[src/rtl/uart_tx_arbiter.sv]
// rtl/uart_tx_arbiter.sv - shares one UART transmitter between a CPU char FIFO and a monitor stream
module uart_tx_arbiter #(
  parameter int CPU_FIFO_DEPTH = 4,
  parameter int LOCK_MAX       = 64,
  parameter int IDLE_TO        = 16
) (
  input  logic       clk,
  input  logic       rst_n,
  input  logic       cpu_we,
  input  logic [7:0] cpu_char,
  output logic       cpu_fifo_full,
  output logic       cpu_ovf,
  input  logic       cpu_ovf_clr,
  input  logic       mon_valid,
  input  logic [7:0] mon_char,
  output logic       mon_ready,
  output logic [7:0] uart_io_char,
  output logic       uart_io_we,
  input  logic       uart_io_full,
  output logic [1:0] arb_owner
);

  localparam int AW = (CPU_FIFO_DEPTH > 1) ? $clog2(CPU_FIFO_DEPTH) : 1;
  localparam int CW = $clog2(CPU_FIFO_DEPTH + 1);
  localparam int LW = $clog2(LOCK_MAX + 1);
  localparam int IW = $clog2(IDLE_TO + 1);

  typedef enum logic [1:0] {
    S_IDLE = 2'd0,
    S_CPU  = 2'd1,
    S_MON  = 2'd2
  } state_t;

  state_t        state_q, state_d;
  logic          last_mon_q, last_mon_d;
  logic [LW-1:0] lock_cnt_q, lock_cnt_d;
  logic [IW-1:0] idle_cnt_q, idle_cnt_d;

  logic [7:0]    fifo_mem_q [CPU_FIFO_DEPTH];
  logic [AW-1:0] rd_ptr_q, wr_ptr_q;
  logic [CW-1:0] count_q;
  logic          cpu_ovf_q;
  logic          uart_io_we_q;
  logic [7:0]    uart_io_char_q;

  logic       fifo_empty, fifo_full;
  logic       issue_ok, cpu_pop, mon_xfer, issue;
  logic       cpu_push, ovf_set, owner_data, cpu_req, release_gnt;
  logic [7:0] issue_char;

  assign fifo_empty = (count_q == '0);
  assign fifo_full  = (count_q == CW'(CPU_FIFO_DEPTH));

  // Transmitter free and at least one idle cycle since the previous pulse.
  assign issue_ok   = ~uart_io_full & ~uart_io_we_q;
  assign cpu_pop    = (state_q == S_CPU) & ~fifo_empty & issue_ok;
  assign mon_ready  = rst_n & (state_q == S_MON) & issue_ok;
  assign mon_xfer   = mon_valid & mon_ready;
  assign issue      = cpu_pop | mon_xfer;
  assign issue_char = cpu_pop ? fifo_mem_q[rd_ptr_q] : mon_char;

  // A pop in the same cycle frees the slot, so a write into a full FIFO is not lost.
  assign cpu_push   = cpu_we & (~fifo_full | cpu_pop);
  assign ovf_set    = cpu_we & fifo_full & ~cpu_pop;

  assign owner_data = ((state_q == S_CPU) & ~fifo_empty) | ((state_q == S_MON) & mon_valid);
  // A write arriving this cycle counts as a CPU request so simultaneous arrivals honour round robin.
  assign cpu_req    = ~fifo_empty | cpu_we;

  assign cpu_fifo_full = fifo_full;
  assign cpu_ovf       = cpu_ovf_q;
  assign uart_io_we    = uart_io_we_q;
  assign uart_io_char  = uart_io_char_q;
  assign arb_owner     = state_q;

  // Character storage; contents need no reset because pointers/count define validity.
  always_ff @(posedge clk) begin
    if (cpu_push) fifo_mem_q[wr_ptr_q] <= cpu_char;
  end

  // FIFO pointers, occupancy and sticky overflow flag.
  always_ff @(posedge clk) begin
    if (!rst_n) begin
      rd_ptr_q  <= '0;
      wr_ptr_q  <= '0;
      count_q   <= '0;
      cpu_ovf_q <= 1'b0;
    end else begin
      if (cpu_push) wr_ptr_q <= wr_ptr_q + AW'(1);
      if (cpu_pop)  rd_ptr_q <= rd_ptr_q + AW'(1);
      if (cpu_push && !cpu_pop)      count_q <= count_q + CW'(1);
      else if (cpu_pop && !cpu_push) count_q <= count_q - CW'(1);
      if (ovf_set)          cpu_ovf_q <= 1'b1;
      else if (cpu_ovf_clr) cpu_ovf_q <= 1'b0;
    end
  end

  // Arbiter state, grant counters and registered transmitter outputs.
  always_ff @(posedge clk) begin
    if (!rst_n) begin
      state_q        <= S_IDLE;
      last_mon_q     <= 1'b1;
      lock_cnt_q     <= '0;
      idle_cnt_q     <= '0;
      uart_io_we_q   <= 1'b0;
      uart_io_char_q <= 8'h00;
    end else begin
      state_q      <= state_d;
      last_mon_q   <= last_mon_d;
      lock_cnt_q   <= lock_cnt_d;
      idle_cnt_q   <= idle_cnt_d;
      uart_io_we_q <= issue;
      if (issue) uart_io_char_q <= issue_char;
    end
  end

  // Grant selection and release: newline, lock limit or owner idle timeout.
  always_comb begin
    state_d     = state_q;
    last_mon_d  = last_mon_q;
    lock_cnt_d  = lock_cnt_q;
    idle_cnt_d  = idle_cnt_q;
    release_gnt = 1'b0;
    case (state_q)
      S_IDLE: begin
        lock_cnt_d = '0;
        idle_cnt_d = '0;
        if (cpu_req && mon_valid) state_d = last_mon_q ? S_CPU : S_MON;
        else if (cpu_req)         state_d = S_CPU;
        else if (mon_valid)       state_d = S_MON;
      end
      S_CPU, S_MON: begin
        if (issue) begin
          lock_cnt_d = lock_cnt_q + LW'(1);
          if (issue_char == 8'h0A || lock_cnt_q == LW'(LOCK_MAX - 1)) release_gnt = 1'b1;
        end
        // A stalled transmitter freezes the idle count so the grant is held.
        if (owner_data) begin
          idle_cnt_d = '0;
        end else if (!uart_io_full) begin
          if (idle_cnt_q == IW'(IDLE_TO - 1)) release_gnt = 1'b1;
          else idle_cnt_d = idle_cnt_q + IW'(1);
        end
        if (release_gnt) begin
          state_d    = S_IDLE;
          last_mon_d = (state_q == S_MON);
        end
      end
      default: state_d = S_IDLE;
    endcase
  end

endmodule

[config.mk]
export PLATFORM = ihp-sg13g2
export DESIGN_NAME = uart_tx_arbiter
export DESIGN_NICKNAME = d
export VERILOG_FILES = /design/src/rtl/uart_tx_arbiter.sv
export SDC_FILE = /design/constraint.sdc
export NUM_CORES = 1
export LEC_CHECK = 0
export ABC_AREA = 1
export BUFFER_PORTS_ARGS = -buffer_cell sg13g2_buf_1
export CAP_MARGIN = 20
export CORE_ASPECT_RATIO = 1.1
export CORE_MARGIN = 25
export CORE_UTILIZATION = 60
export DETAILED_ROUTE_END_ITERATION = 10
export GPL_ROUTABILITY_DRIVEN = 1
export PLACE_DENSITY = 0.83
export SYNTH_ARGS = -nofsm -noshare
export SYNTH_HDL_FRONTEND = slang
export SYNTH_SLANG_ARGS = --single-unit
[constraint.sdc]
create_clock -name clk -period 2.4 [get_ports clk]
set_input_delay 0.24 -clock clk [delete_from_list [all_inputs] [get_ports clk]]
set_output_delay 0.24 -clock clk [all_outputs]
set_load 0.01 [all_outputs]
# [After elaboration in Yosys (flattened, before gate mapping)]
# Memory sizes are Yosys's and may differ from the RTL's. A register that Yosys moved wholly into a read port is not among the register bits.
# Cells that the tools add are included.
[op_classes] add_sub_neg=6 eq_ne=11 n_mux=27 bitwise=19 n_reduce_logical=16
[ops] op="$mux 5" count=3
[ops] op="$mux 2" count=7
[ops] op="$pmux 7 s2" count=1
[ops] op="$and 1x1->1" count=10
[ops] op="$mux 1" count=10
[ops] op="$pmux 5 s2" count=1
[ops] op="$eq 8x4->1 const B" count=1
[ops] op="$mux 8" count=1
[ops] op="$add 7x1->7 const B" count=1
[ops] op="$eq 7x6->1 const B" count=1
[ops] op="$mux 7" count=1
[ops] op="$mux 3" count=2
[ops] op="$ne 3x3->1 const B" count=2
[ops] op="$reduce_and 2->1" count=3
[ops] op="$reduce_bool 2->1" count=3
[ops] op="$add 5x1->5 const B" count=1
[ops] op="$eq 5x4->1 const B" count=1
[ops] op="$not 1->1" count=5
[ops] op="$add 2x1->2 const B" count=2
[ops] op="$ne 2x2->1 const B" count=2
[ops] op="$ne 4x4->1 const B" count=1
[ops] op="$or 1x1->1" count=4
[ops] op="$pmux 2 s2" count=1
[ops] op="$add 3x1->3 const B" count=1
[ops] op="other kinds (11)" count=14
[word_totals] ff_bits=32 ram_bits=32 inputBits=22 output_inout_bits=14 wordCells=90 n_memories=1
[mem_list] memory="fifo_mem_q" depth=4 word_bits=8 read_ports=1 rd_ports_with_merged_regs=1 wr=1 line_no="39" source="logic [7:0] fifo_mem_q [CPU_FIFO_DEPTH];"

# [Longest topological paths before layout]
# Gate-level depths: netlist of the first run.
[logic_depth] ltp_word=15 depth_mapped=17 depth_no_buf=15

# [Least setup slack after synthesis of the first run]
# OpenSTA, ideal clock, no wires.
[synth_path] path_type="register to register" from="reg state_q[0], in the netlist arb_owner[0]" to="reg last_mon_q" setup_time_ns=0.121 arrival_time_ns=1.200 required_time_ns=2.279 path_slack_ns=1.079 path_stages_with_launch=14 path_buffers=1 synth_period_minus_slack_ns=1.321 cell_sequence="dfrbpq_1 > nor2b_2 > nand3_1 > buf_4 > o21ai_1 > nand2_1 > nor2_2 > nand2_2 > nand2_2 > nand2_2 > nand2_2 > nand2_2 > nand2_2 > nand2_2"
[synth_between] elab_chain_cells=13 word_cells_on_any_way=21 cone_classes="eq/ne: 3; mux: 7; bitwise: 8; reduce/logical: 3"
[synth_lines] element="start, declared" line_no="34" source="state_t state_q, state_d;"
[synth_lines] element="start signal, assigned" line_no="108" source="state_q <= state_d;"
[synth_lines] element="$eq 2x1->1" line_no="56, 66, 124"
[synth_lines] element="$and 1x1->1" line_no="56, 66"
[synth_lines] element="$and 1x1->1" line_no="56" source="assign cpu_pop = (state_q == S_CPU) & ~fifo_empty & issue_ok;"
[synth_lines] element="$mux 8" line_no="60" source="assign issue_char = cpu_pop ? fifo_mem_q[rd_ptr_q] : mon_char;"
[synth_lines] element="$eq 8x4->1" line_no="135" source="if (issue_char == 8'h0A || lock_cnt_q == LW'(LOCK_MAX - 1)) release_gnt = 1'b1;"
[synth_lines] element="$logic_or 1x1->1" line_no="135"
[synth_lines] element="$mux 1" line_no="135"
[synth_lines] element="$mux 1" line_no="133" source="if (issue) begin"
[synth_lines] element="$mux 1" line_no="141" source="if (idle_cnt_q == IW'(IDLE_TO - 1)) release_gnt = 1'b1;"
[synth_lines] element="$mux 1" line_no="140" source="end else if (!uart_io_full) begin"
[synth_lines] element="$mux 1" line_no="138" source="if (owner_data) begin"
[synth_lines] element="$mux 1" line_no="124" source="case (state_q)"
[synth_lines] element="$reduce_and 2->1 (no source line)"
[synth_lines] element="end signal, assigned" line_no="109" source="last_mon_q <= last_mon_d;"
[synth_lines] element="end, declared" line_no="35" source="logic last_mon_q, last_mon_d;"
# Several ways; a longest one is shown, not always the timed one. The select of a mux whose other input is x is not followed.
# A chain may end at the register's enable or synchronous reset.

# [Final worst setup path of the first run]
[layout_path] from="reg state_q[0], in the netlist arb_owner[0]" to="mem fifo_mem_q[2][4]"
[layout_between] elab_chain_cells=7
[layout_lines] element="$eq 2x1->1" line_no="56"
[layout_lines] element="$and 1x1->1 (2 in a row)" line_no="56"
[layout_lines] element="$or 1x1->1" line_no="63" source="assign cpu_push = cpu_we & (~fifo_full | cpu_pop);"
[layout_lines] element="$and 1x1->1" line_no="63"
[layout_lines] element="$mux 1" line_no="78" source="if (cpu_push) fifo_mem_q[wr_ptr_q] <= cpu_char;"
[layout_lines] element="$mux 1 (implied by the code)" line_no="78"
[layout_lines] element="end, declared" line_no="39"
# No other way between the ends.

==> results of run 1 <==
-- power groups by stage --
stage	clock network [mW]	registers, mW	logic, mW
5_1_grt	0.894	1.81	0.378
3_5_place_dp	0	1.81	0.322
4_1_cts	0.845	1.79	0.326
6_report	0.836	1.79	0.328
3_3_place_gp	0	1.80	0.308
2_1_floorplan	0	1.79	0.246
-- worst register-to-register path: stages, from the launching register on --
cell	delay (ns)
dfrbpq_1	0.21
nor2b_2	0.16
nand3_1	0.26
nand2_1	0.09
nand2_2	0.07
inv_1	0.07
nand3_1	0.18
buf_1	0.16
buf_1	0.16
o21ai_1	0.12
-- synthesized netlist by cell type --
cell type  number
tiehi           1
and2_1          2
nor2b_2         2
nor3_1         11
inv_2           1
dfrbpq_1       66
nor3_2          2
and3_1          1
buf_2           3
nand3b_1        1
nor2_2          3
inv_1          39
nor2_1         30
nand2_1       108
buf_1           4
a221oi_1        1
nand2b_1        8
buf_4           8
nand2b_2        1
nand2_2        11
nor2b_1         3
buf_8           1
a21oi_1        32
or3_2           1
o21ai_1        47
nand3_1        23
-- routing by layer --
layer / share of wire / GRT usage
Metal5: 0 / 0
Metal4: 0.023 / 0.000818
Metal3: 0.40 / 0.0981
Metal2: 0.58 / 0.187
-- path summary, 6_finish.rpt --
kind,to,cells after the start,from,slack (ns)
worst max-delay path,fifo_mem_q[2][4]$_DFFE_PP_,9,arb_owner[0]$_SDFFE_PN0P_,0.78
worst min-delay path,cpu_ovf$_SDFFE_PN0P_,3,cpu_ovf_clr,0.11
worst max register to register,fifo_mem_q[2][4]$_DFFE_PP_,9,arb_owner[0]$_SDFFE_PN0P_,0.78
worst min register to register,idle_cnt_q[2]$_SDFFE_PN0P_,2,idle_cnt_q[2]$_SDFFE_PN0P_,0.29
-- logic make-up (layout without fill, tap and decap cells) --
logic type      Yosys count  count (layout)
compound gates           80              80
simple gates            207             207
flops                    66              66
other cells               1              66
buf+inv                  56             125
-- per-stage QoR --
stage / instance area, sq um / std cells
final: 7220 / 544
after global routing: 7220 / 544
after CTS: 7220 / 544
after detailed placement: 6750 / 513
after global placement: 6750 / 513
after floorplan: 6550 / 475
-- layout make-up --
cell class	instances	area, sq um	area share
clock inverters	14	76.2	0.0106
repair buffers	54	392	0.0543
inverters	40	220	0.0304
clock buffers	17	392	0.0543
tie cells	66	479	0.0664
flip-flops and latches	66	3230	0.448
multi-input cells	287	2420	0.336
-- flip-flops by register name (all words and copies together), names as in the netlist, 2 cells and up, named ones only --
register and cells:
arb_owner 2, idle_cnt_q 5, lock_cnt_q 7, count_q 3, fifo_mem_q 32, rd_ptr_q 2, wr_ptr_q 2, uart_io_char 8
==> run summary, run 1 <==
status -> complete, but fails checks
failing checks -> max-fanout violations
CTS tree -> built
Fin Setup TNS -> 0 ns
Port Buffers -> 35
residual DRC count -> 0
Syn Std Cell Area -> 6080 sq um
DRT Pass-1 Iters -> 4
post-synthesis compound-gate area fraction -> 0.120
layout cell share with drive strength beyond 1 -> 0.0699
worst path cell trace -> nor2b_2, nand3_1, nand2_1, nand2_2, inv_1, nand3_1, buf_1, buf_1, o21ai_1
die width -> 146 microns
crit path max fanout -> 8
Pwr Density -> 410 nW/um^2
Arrival @ worst endpoint -> 1.81 ns
minimum clock period -> 1.62 ns
Metal4 WL -> 249 microns
number of global-route vias before repair -> 2941
post-synthesis mux area share -> 0
Mapped Cells -> 410
Final setup viols -> 0
Taps Inserted -> 0
worst setup path class -> reg2reg
global placer's final weighted congestion -> 0.526
register area share after synthesis -> 0.532
switch share -> 0.200
final hold slack -> 0.109 ns
Comb power frac -> 0.111
switching pwr -> 592 uW
Synth cell types -> 26
Fill cells -> 470
# resized after CTS -> 0
Routed Wire Length -> 10600 microns
cts hold-fix bufs -> 0
average wire per standard cell -> 19.5 microns
Clock Sinks -> 66
IO Count -> 36
Max Transition Viols Final -> 0
routed vias -> 2939
Initial Util -> 0.624
Worst VDD drop -> 5.18 mV
f_max -> 618 MHz
initial antenna violation count -> 0
top cells by area, synth -> dfrbpq_1 (53%), nand2_1 (13%), o21ai_1 (7.0%)
DP HPWL -> 8490 microns
CP Buf/Inv Count -> 3
Worst-path clk slew -> 0.03 ns
GRT Residual Overflow -> 0
Chip Height -> 156 microns
Clock Latency Late Sink -> 0.33 ns
Finished Core Util -> 0.740
Antenna Cells -> 0
Crit-path slowest cell -> nand3_1
Avg Inst Size Synth -> 14.8 sq um
largest area contributor in the netlist -> dfrbpq_1
RSZ-0062 raised after global routing -> false
Area growth syn-to-layout -> 18.7%
clk buf depth -> 2
Hold Path Class -> in2reg
Ys Warns -> 1
Yosys reg bits -> 66
Clock Power Share -> 0.283
CTS Root Cell -> buf_4
max-fanout violation count -> 1
Metal3 wire len -> 4250 microns
most common cell after layout, fill and taps aside -> nand2_1
Hold Fails Final Rpt -> 0
CP delay by family, top -> simple AND/OR/NAND/NOR gates
pre-CTS setup slack -> 0.704 ns
Max stage delay on crit path -> 0.26 ns
Critical Path Sink Type -> flip-flop
Antenna Nets Post-Route -> 0
largest family of logic cells by synthesized area -> simple AND/OR/NAND/NOR gates
Final #Nets -> 554
First DRT Iteration DRCs -> 150
leakage power -> 190 nW
Worst Slack Setup Final -> 0.782 ns
H-Tree Depth -> 4
Worst Clk Skew -> 0.00301 ns
Startpoint Class -> flip-flop
max_cap viols -> 0
Slew HR -> 0.886
first-pass GRT wire length -> 17500 microns
XOR/XNOR Fraction of Synth Area -> 0
Final Power -> 2.96 mW
Setup Fix Bufs, Post-CTS -> 0
Metal2 Wirelength -> 6120 microns
vias per inst -> 5.40
fin crit share -> 0.674
most frequent cells in the layout -> nand2_1 (108), dfrbpq_1 (66), tiehi (66), buf_1 (54), inv_1 (53)
post-synth top area share -> 0.532
row count -> 27
measured slew at the worst slew-check pin -> 0.287 ns
largest net degree at the start of global routing -> 17
total internal power -> 2.36 mW
die area -> 22700 sq um
core box area -> 9750 sq um
Simple-Gate Fraction of Synth Area -> 0.278
total track usage -> 0.0687
WP data required -> 2.60 ns
CTS Buf Count -> 17
Seq pwr share -> 0.606
No activity file was read; power rests on OpenSTA's default activity.
==> run 2, diff against run 1 <==
Settings changed: CORE_UTILIZATION 60 to 58, PLACE_DENSITY 0.83 to 0.81.
Clock period 2.4 ns to 1.64 ns, I/O delays scaled along.
==> run 2 against run 1 <==
- the flow still finishes with violations (max-fanout violations)
- design area is 0.63% higher
- setup slack worse by 0.63 ns
- non-clock buffer count is 4 higher
- register-to-register slack worse by 0.63 ns
- sequential cell count stayed put
==> run summary, run 2 (same netlist as run 1, synthesis figures left out) <==
most common cell after layout, fill and taps aside -> nand2_1
DP HPWL -> 8010 microns
die area -> 23200 sq um
Port Buffers -> 35
CTS Root Cell -> buf_4
Hold Fails Final Rpt -> 0
CTS Buf Count -> 17
Final #Nets -> 558
Fill cells -> 496
Taps Inserted -> 0
Arrival @ worst endpoint -> 1.69 ns
GRT Residual Overflow -> 0
routed vias -> 2949
core box area -> 10300 sq um
most frequent cells in the layout -> nand2_1 (108), dfrbpq_1 (66), tiehi (66), buf_1 (53), inv_1 (52)
Finished Core Util -> 0.708
CTS tree -> built
global placer's final weighted congestion -> 0.498
vias per inst -> 5.38
Clock Sinks -> 66
Initial Util -> 0.592
Slew HR -> 0.911
Worst VDD drop -> 7.65 mV
Pwr Density -> 596 nW/um^2
Routed Wire Length -> 10400 microns
status -> complete, but fails checks
final hold slack -> 0.0330 ns
Chip Height -> 157 microns
Seq. cell area -> 3230 sq um
Max Transition Viols Final -> 0
crit path max fanout -> 6
cts hold-fix bufs -> 0
minimum clock period -> 1.49 ns
f_max -> 673 MHz
Largest Register -> fifo_mem_q
H-Tree Depth -> 4
fin crit share -> 0.906
number of global-route vias before repair -> 2829
Clock Latency Late Sink -> 0.33 ns
multi-input combinational cell area -> 2420 sq um
Final setup viols -> 0
Antenna Nets Post-Route -> 0
largest net degree at the start of global routing -> 17
Worst-path clk slew -> 0.03 ns
failing checks -> max-fanout violations
reg2reg path depth -> 9
Fin Setup TNS -> 0 ns
# resized after CTS -> 0
RSZ-0062 raised after global routing -> false
measured slew at the worst slew-check pin -> 0.223 ns
First DRT Iteration DRCs -> 172
Area growth syn-to-layout -> 19.4%
initial antenna violation count -> 0
Antenna Cells -> 0
worst setup path class -> reg2reg
Critical Path Sink Type -> flip-flop
total track usage -> 0.0644
Largest register FFs -> 32
DRT Pass-1 Iters -> 5
Setup Fix Bufs, Post-CTS -> 0
Startpoint Class -> flip-flop
clk buf depth -> 2
WP data required -> 1.84 ns
leakage power -> 222 nW
Hold Crit Depth -> 3
layout cell share with drive strength beyond 1 -> 0.0803
row count -> 28
first-pass GRT wire length -> 16800 microns
max-fanout violation count -> 1
residual DRC count -> 0
average wire per standard cell -> 19.0 microns
Worst Clk Skew -> 0.00382 ns
IO Count -> 36
max_cap viols -> 0
die width -> 148 microns
Hold Path Class -> in2reg
-- run 2: cell type report --
type                            instances  share of cell area
Inverter                               40              0.0305
Clock buffer                           17              0.0540
Tie cell                               66              0.0660
Timing Repair Buffer                   58              0.0600
Multi-Input combinational cell        287               0.334
Clock inverter                         14              0.0105
Sequential cell                        66               0.445
-- run 2: path summary, 6_finish.rpt --
check / startpoint / endpoint / slack, ns
worst min-delay path: cpu_ovf_clr / cpu_ovf$_SDFFE_PN0P_ / 0.03
worst max register to register: arb_owner[0]$_SDFFE_PN0P_ / fifo_mem_q[0][5]$_DFFE_PP_ / 0.15
worst min register to register: fifo_mem_q[0][0]$_DFFE_PP_ / fifo_mem_q[0][0]$_DFFE_PP_ / 0.29
worst max-delay path: arb_owner[0]$_SDFFE_PN0P_ / fifo_mem_q[0][5]$_DFFE_PP_ / 0.15
-- run 2: per-layer routing --
layer / up-vias / wire [microns] / global-route usage
Metal2: 1308 / 5860 / 0.178
Metal1: 1568 / - / -
Metal3: 73 / 4200 / 0.0911
Metal4: 0 / 333 / 0
Metal5: - / 0 / 0
-- run 2: per-stage QoR --
step,cells,power (mW),setup WS [ns],instance area [sq um]
finish,548,4.33,0.153,7260
global route,548,4.52,0.0188,7260
CTS,548,4.35,0.156,7260
detailed placement,517,3.11,0.171,6790
global placement,517,3.09,0.211,6790
floorplan,475,2.98,0.319,6550
-- run 2: critical path, cell delays in order (launching register included) --
cell      delay (ns)
dfrbpq_1        0.22
nor2b_2         0.17
nand3_1         0.14
buf_1           0.15
nand2_1         0.06
nand2_2         0.06
inv_1           0.08
nand3_1         0.22
buf_2           0.18
o21ai_1         0.10
-- run 2: report_power, final --
group	internal [mW]	switching, mW
sequential	2.52	0.0963
combinational	0.179	0.302
clock	0.760	0.465
total	3.46	0.864
==> run 3, diff against run 2 <==
Settings changed: CELL_PAD_IN_SITES_DETAIL_PLACEMENT set to 0, CELL_PAD_IN_SITES_GLOBAL_PLACEMENT set to 2, CORE_UTILIZATION 58 to 38, PLACE_DENSITY 0.81 to not set, PLACE_DENSITY_LB_ADDON set to 0.1.
==> run 3 against run 2 <==
- the flow still finishes with violations (max-fanout violations)
- register-to-register slack better by 0.03 ns
- power up 0.42%
- final cell count up 0.73%
- die area up 34%
- maximum frequency up 2.4%
- global-route usage down 1.4 points
- non-clock buffer count up 4
- hold slack better by 0.0012 ns
- routed wire length up 4.5%
- largest cell class unchanged
- highest routed layer unchanged
==> run summary, run 3 (same netlist as run 1, synthesis figures left out) <==
routed vias -> 2800
worst setup path class -> reg2reg
most common cell after layout, fill and taps aside -> nand2_1
Fill cells -> 981
pre-CTS setup slack -> 0.0710 ns
measured slew at the worst slew-check pin -> 0.214 ns
CP dominant cell by count -> nand2_1
failing checks -> max-fanout violations
DRT Pass-1 Iters -> 4
max_cap viols -> 0
Max Transition Viols Final -> 0
Worst Clk Skew -> 0.00287 ns
hold path startpoint -> cpu_ovf_clr
Clock Latency Late Sink -> 0.33 ns
Chip Height -> 183 microns
row count -> 34
CTS Buf Count -> 17
Startpoint Class -> flip-flop
global placer's final weighted congestion -> 0.499
Min-Delay Endpoint -> cpu_ovf$_SDFFE_PN0P_
Fin Setup TNS -> 0 ns
first-pass GRT wire length -> 17600 microns
average wire per standard cell -> 19.7 microns
GRT Residual Overflow -> 0
vias per inst -> 5.07
Worst Slack Setup Final -> 0.188 ns
Crit-path slowest cell -> dfrbpq_1
H-Tree Depth -> 4
DP HPWL -> 8320 microns
Antenna Nets Post-Route -> 0
crit path max fanout -> 8
Largest Register -> fifo_mem_q
RSZ-0062 raised after global routing -> false
initial antenna violation count -> 0
RR Startpoint -> arb_owner[0]$_SDFFE_PN0P_
First DRT Iteration DRCs -> 120
Clock Sinks -> 66
Final Power -> 4.35 mW
worst path cell trace -> nor2b_2, nand2_1, nor2b_2, nand2_1, nand2_1, nand2_1, nor2_1, nand2_2, nand2_2, nand2_2, nand3_1, nand3_1, nand2_1
Initial Util -> 0.394
residual DRC count -> 0
RR Endpoint -> arb_owner[1]$_SDFFE_PN0P_
number of global-route vias before repair -> 2840
Arrival @ worst endpoint -> 1.67 ns
Taps Inserted -> 0
Pwr Density -> 597 nW/um^2
most frequent cells in the layout -> nand2_1 (108), dfrbpq_1 (66), tiehi (66), buf_1 (58), inv_1 (53)
layout cell share with drive strength beyond 1 -> 0.0761
max-fanout violation count -> 1
Area growth syn-to-layout -> 19.8%
dpl cells -> 518
status -> complete, but fails checks
total track usage -> 0.0506
reg2reg path depth -> 13
Hold Fails Final Rpt -> 0
Hold Path Class -> in2reg
largest net degree at the start of global routing -> 17
core box area -> 15400 sq um
clk buf depth -> 2
CTS tree -> built
fin crit share -> 0.886
Port Buffers -> 35
Antenna Cells -> 0
Final setup viols -> 0
Routed Wire Length -> 10900 microns
Worst-path clk slew -> 0.03 ns
Slew HR -> 0.915
die area -> 31200 sq um
CTS Root Cell -> buf_4
final hold slack -> 0.0342 ns
f_max -> 689 MHz
Critical Path Sink Type -> flip-flop
WP data required -> 1.86 ns
die width -> 171 microns
worst reg2reg setup slack -> 0.19 ns
leakage power -> 527 nW
Hold Crit Depth -> 3
minimum clock period -> 1.45 ns
Finished Layout Cells -> 552
Max stage delay on crit path -> 0.21 ns
IO Count -> 36
Worst VDD drop -> 6.31 mV
Final #Nets -> 562
Largest register FFs -> 32
-- run 3: changes by cell type in the layout (fill, tap and decap cells not counted), sizes merged --
cell	previous run	this run
buf	75	79
-- run 3: layout make-up --
| class | count | area (sq um) | area share |
|---|---|---|---|
| Clock buffer | 17 | 392 | 0.0538 |
| Timing Repair Buffer | 62 | 457 | 0.0628 |
| Inverter | 40 | 220 | 0.0302 |
| Multi-Input combinational cell | 287 | 2420 | 0.333 |
| Clock inverter | 14 | 76.2 | 0.0105 |
| Tie cell | 66 | 479 | 0.0658 |
| Sequential cell | 66 | 3230 | 0.444 |
-- run 3: worst max-delay path: cells and delay by family, from the launching register on --
family / cells / cell delay, ns
DFF: 1 / 0.21
and+or+nand+nor: 13 / 1.10
-- run 3: stage by stage --
step,util,area [sq um]
final,0.472,7280
after global routing,0.472,7280
after CTS,0.471,7260
after detailed placement,0.440,6790
after global placement,0.440,6790
after floorplan,-,6550
-- run 3: how the worst max path moves through the flow --
stage	cells after the start	to	startpoint	slack, ns
after floorplan	13	last_mon_q$_SDFFE_PN1P_	arb_owner[0]$_SDFFE_PN0P_	0.32
after global placement	14	last_mon_q$_SDFFE_PN1P_	uart_io_full	0.04
after detailed placement	14	last_mon_q$_SDFFE_PN1P_	uart_io_full	0.07
after CTS	13	last_mon_q$_SDFFE_PN1P_	arb_owner[0]$_SDFFE_PN0P_	0.07
after global routing	12	idle_cnt_q[1]$_SDFFE_PN0P_	arb_owner[1]$_SDFFE_PN0P_	0.04
final	13	arb_owner[1]$_SDFFE_PN0P_	arb_owner[0]$_SDFFE_PN0P_	0.19
-- run 3: timing repair --
action	CTS	global route
hold buffers	0	0
setup endpoints to repair	0	3
resized for setup	0	1
setup buffers	0	3
-- run 3: layer usage --
metal / global-route usage / wire length [microns] / up-vias / part of all wire
Metal5: 0 / 0 / - / 0
Metal4: 0 / 92 / 0 / 0.0085
Metal3: 0.0786 / 4640 / 27 / 0.43
Metal2: 0.129 / 6120 / 1195 / 0.56
Metal1: - / - / 1578 / -
-- run 3: power by group --
group	switching, mW	internal [mW]
Sequential	0.0890	2.52
Clock	0.490	0.760
Combinational	0.301	0.180
Total	0.881	3.46
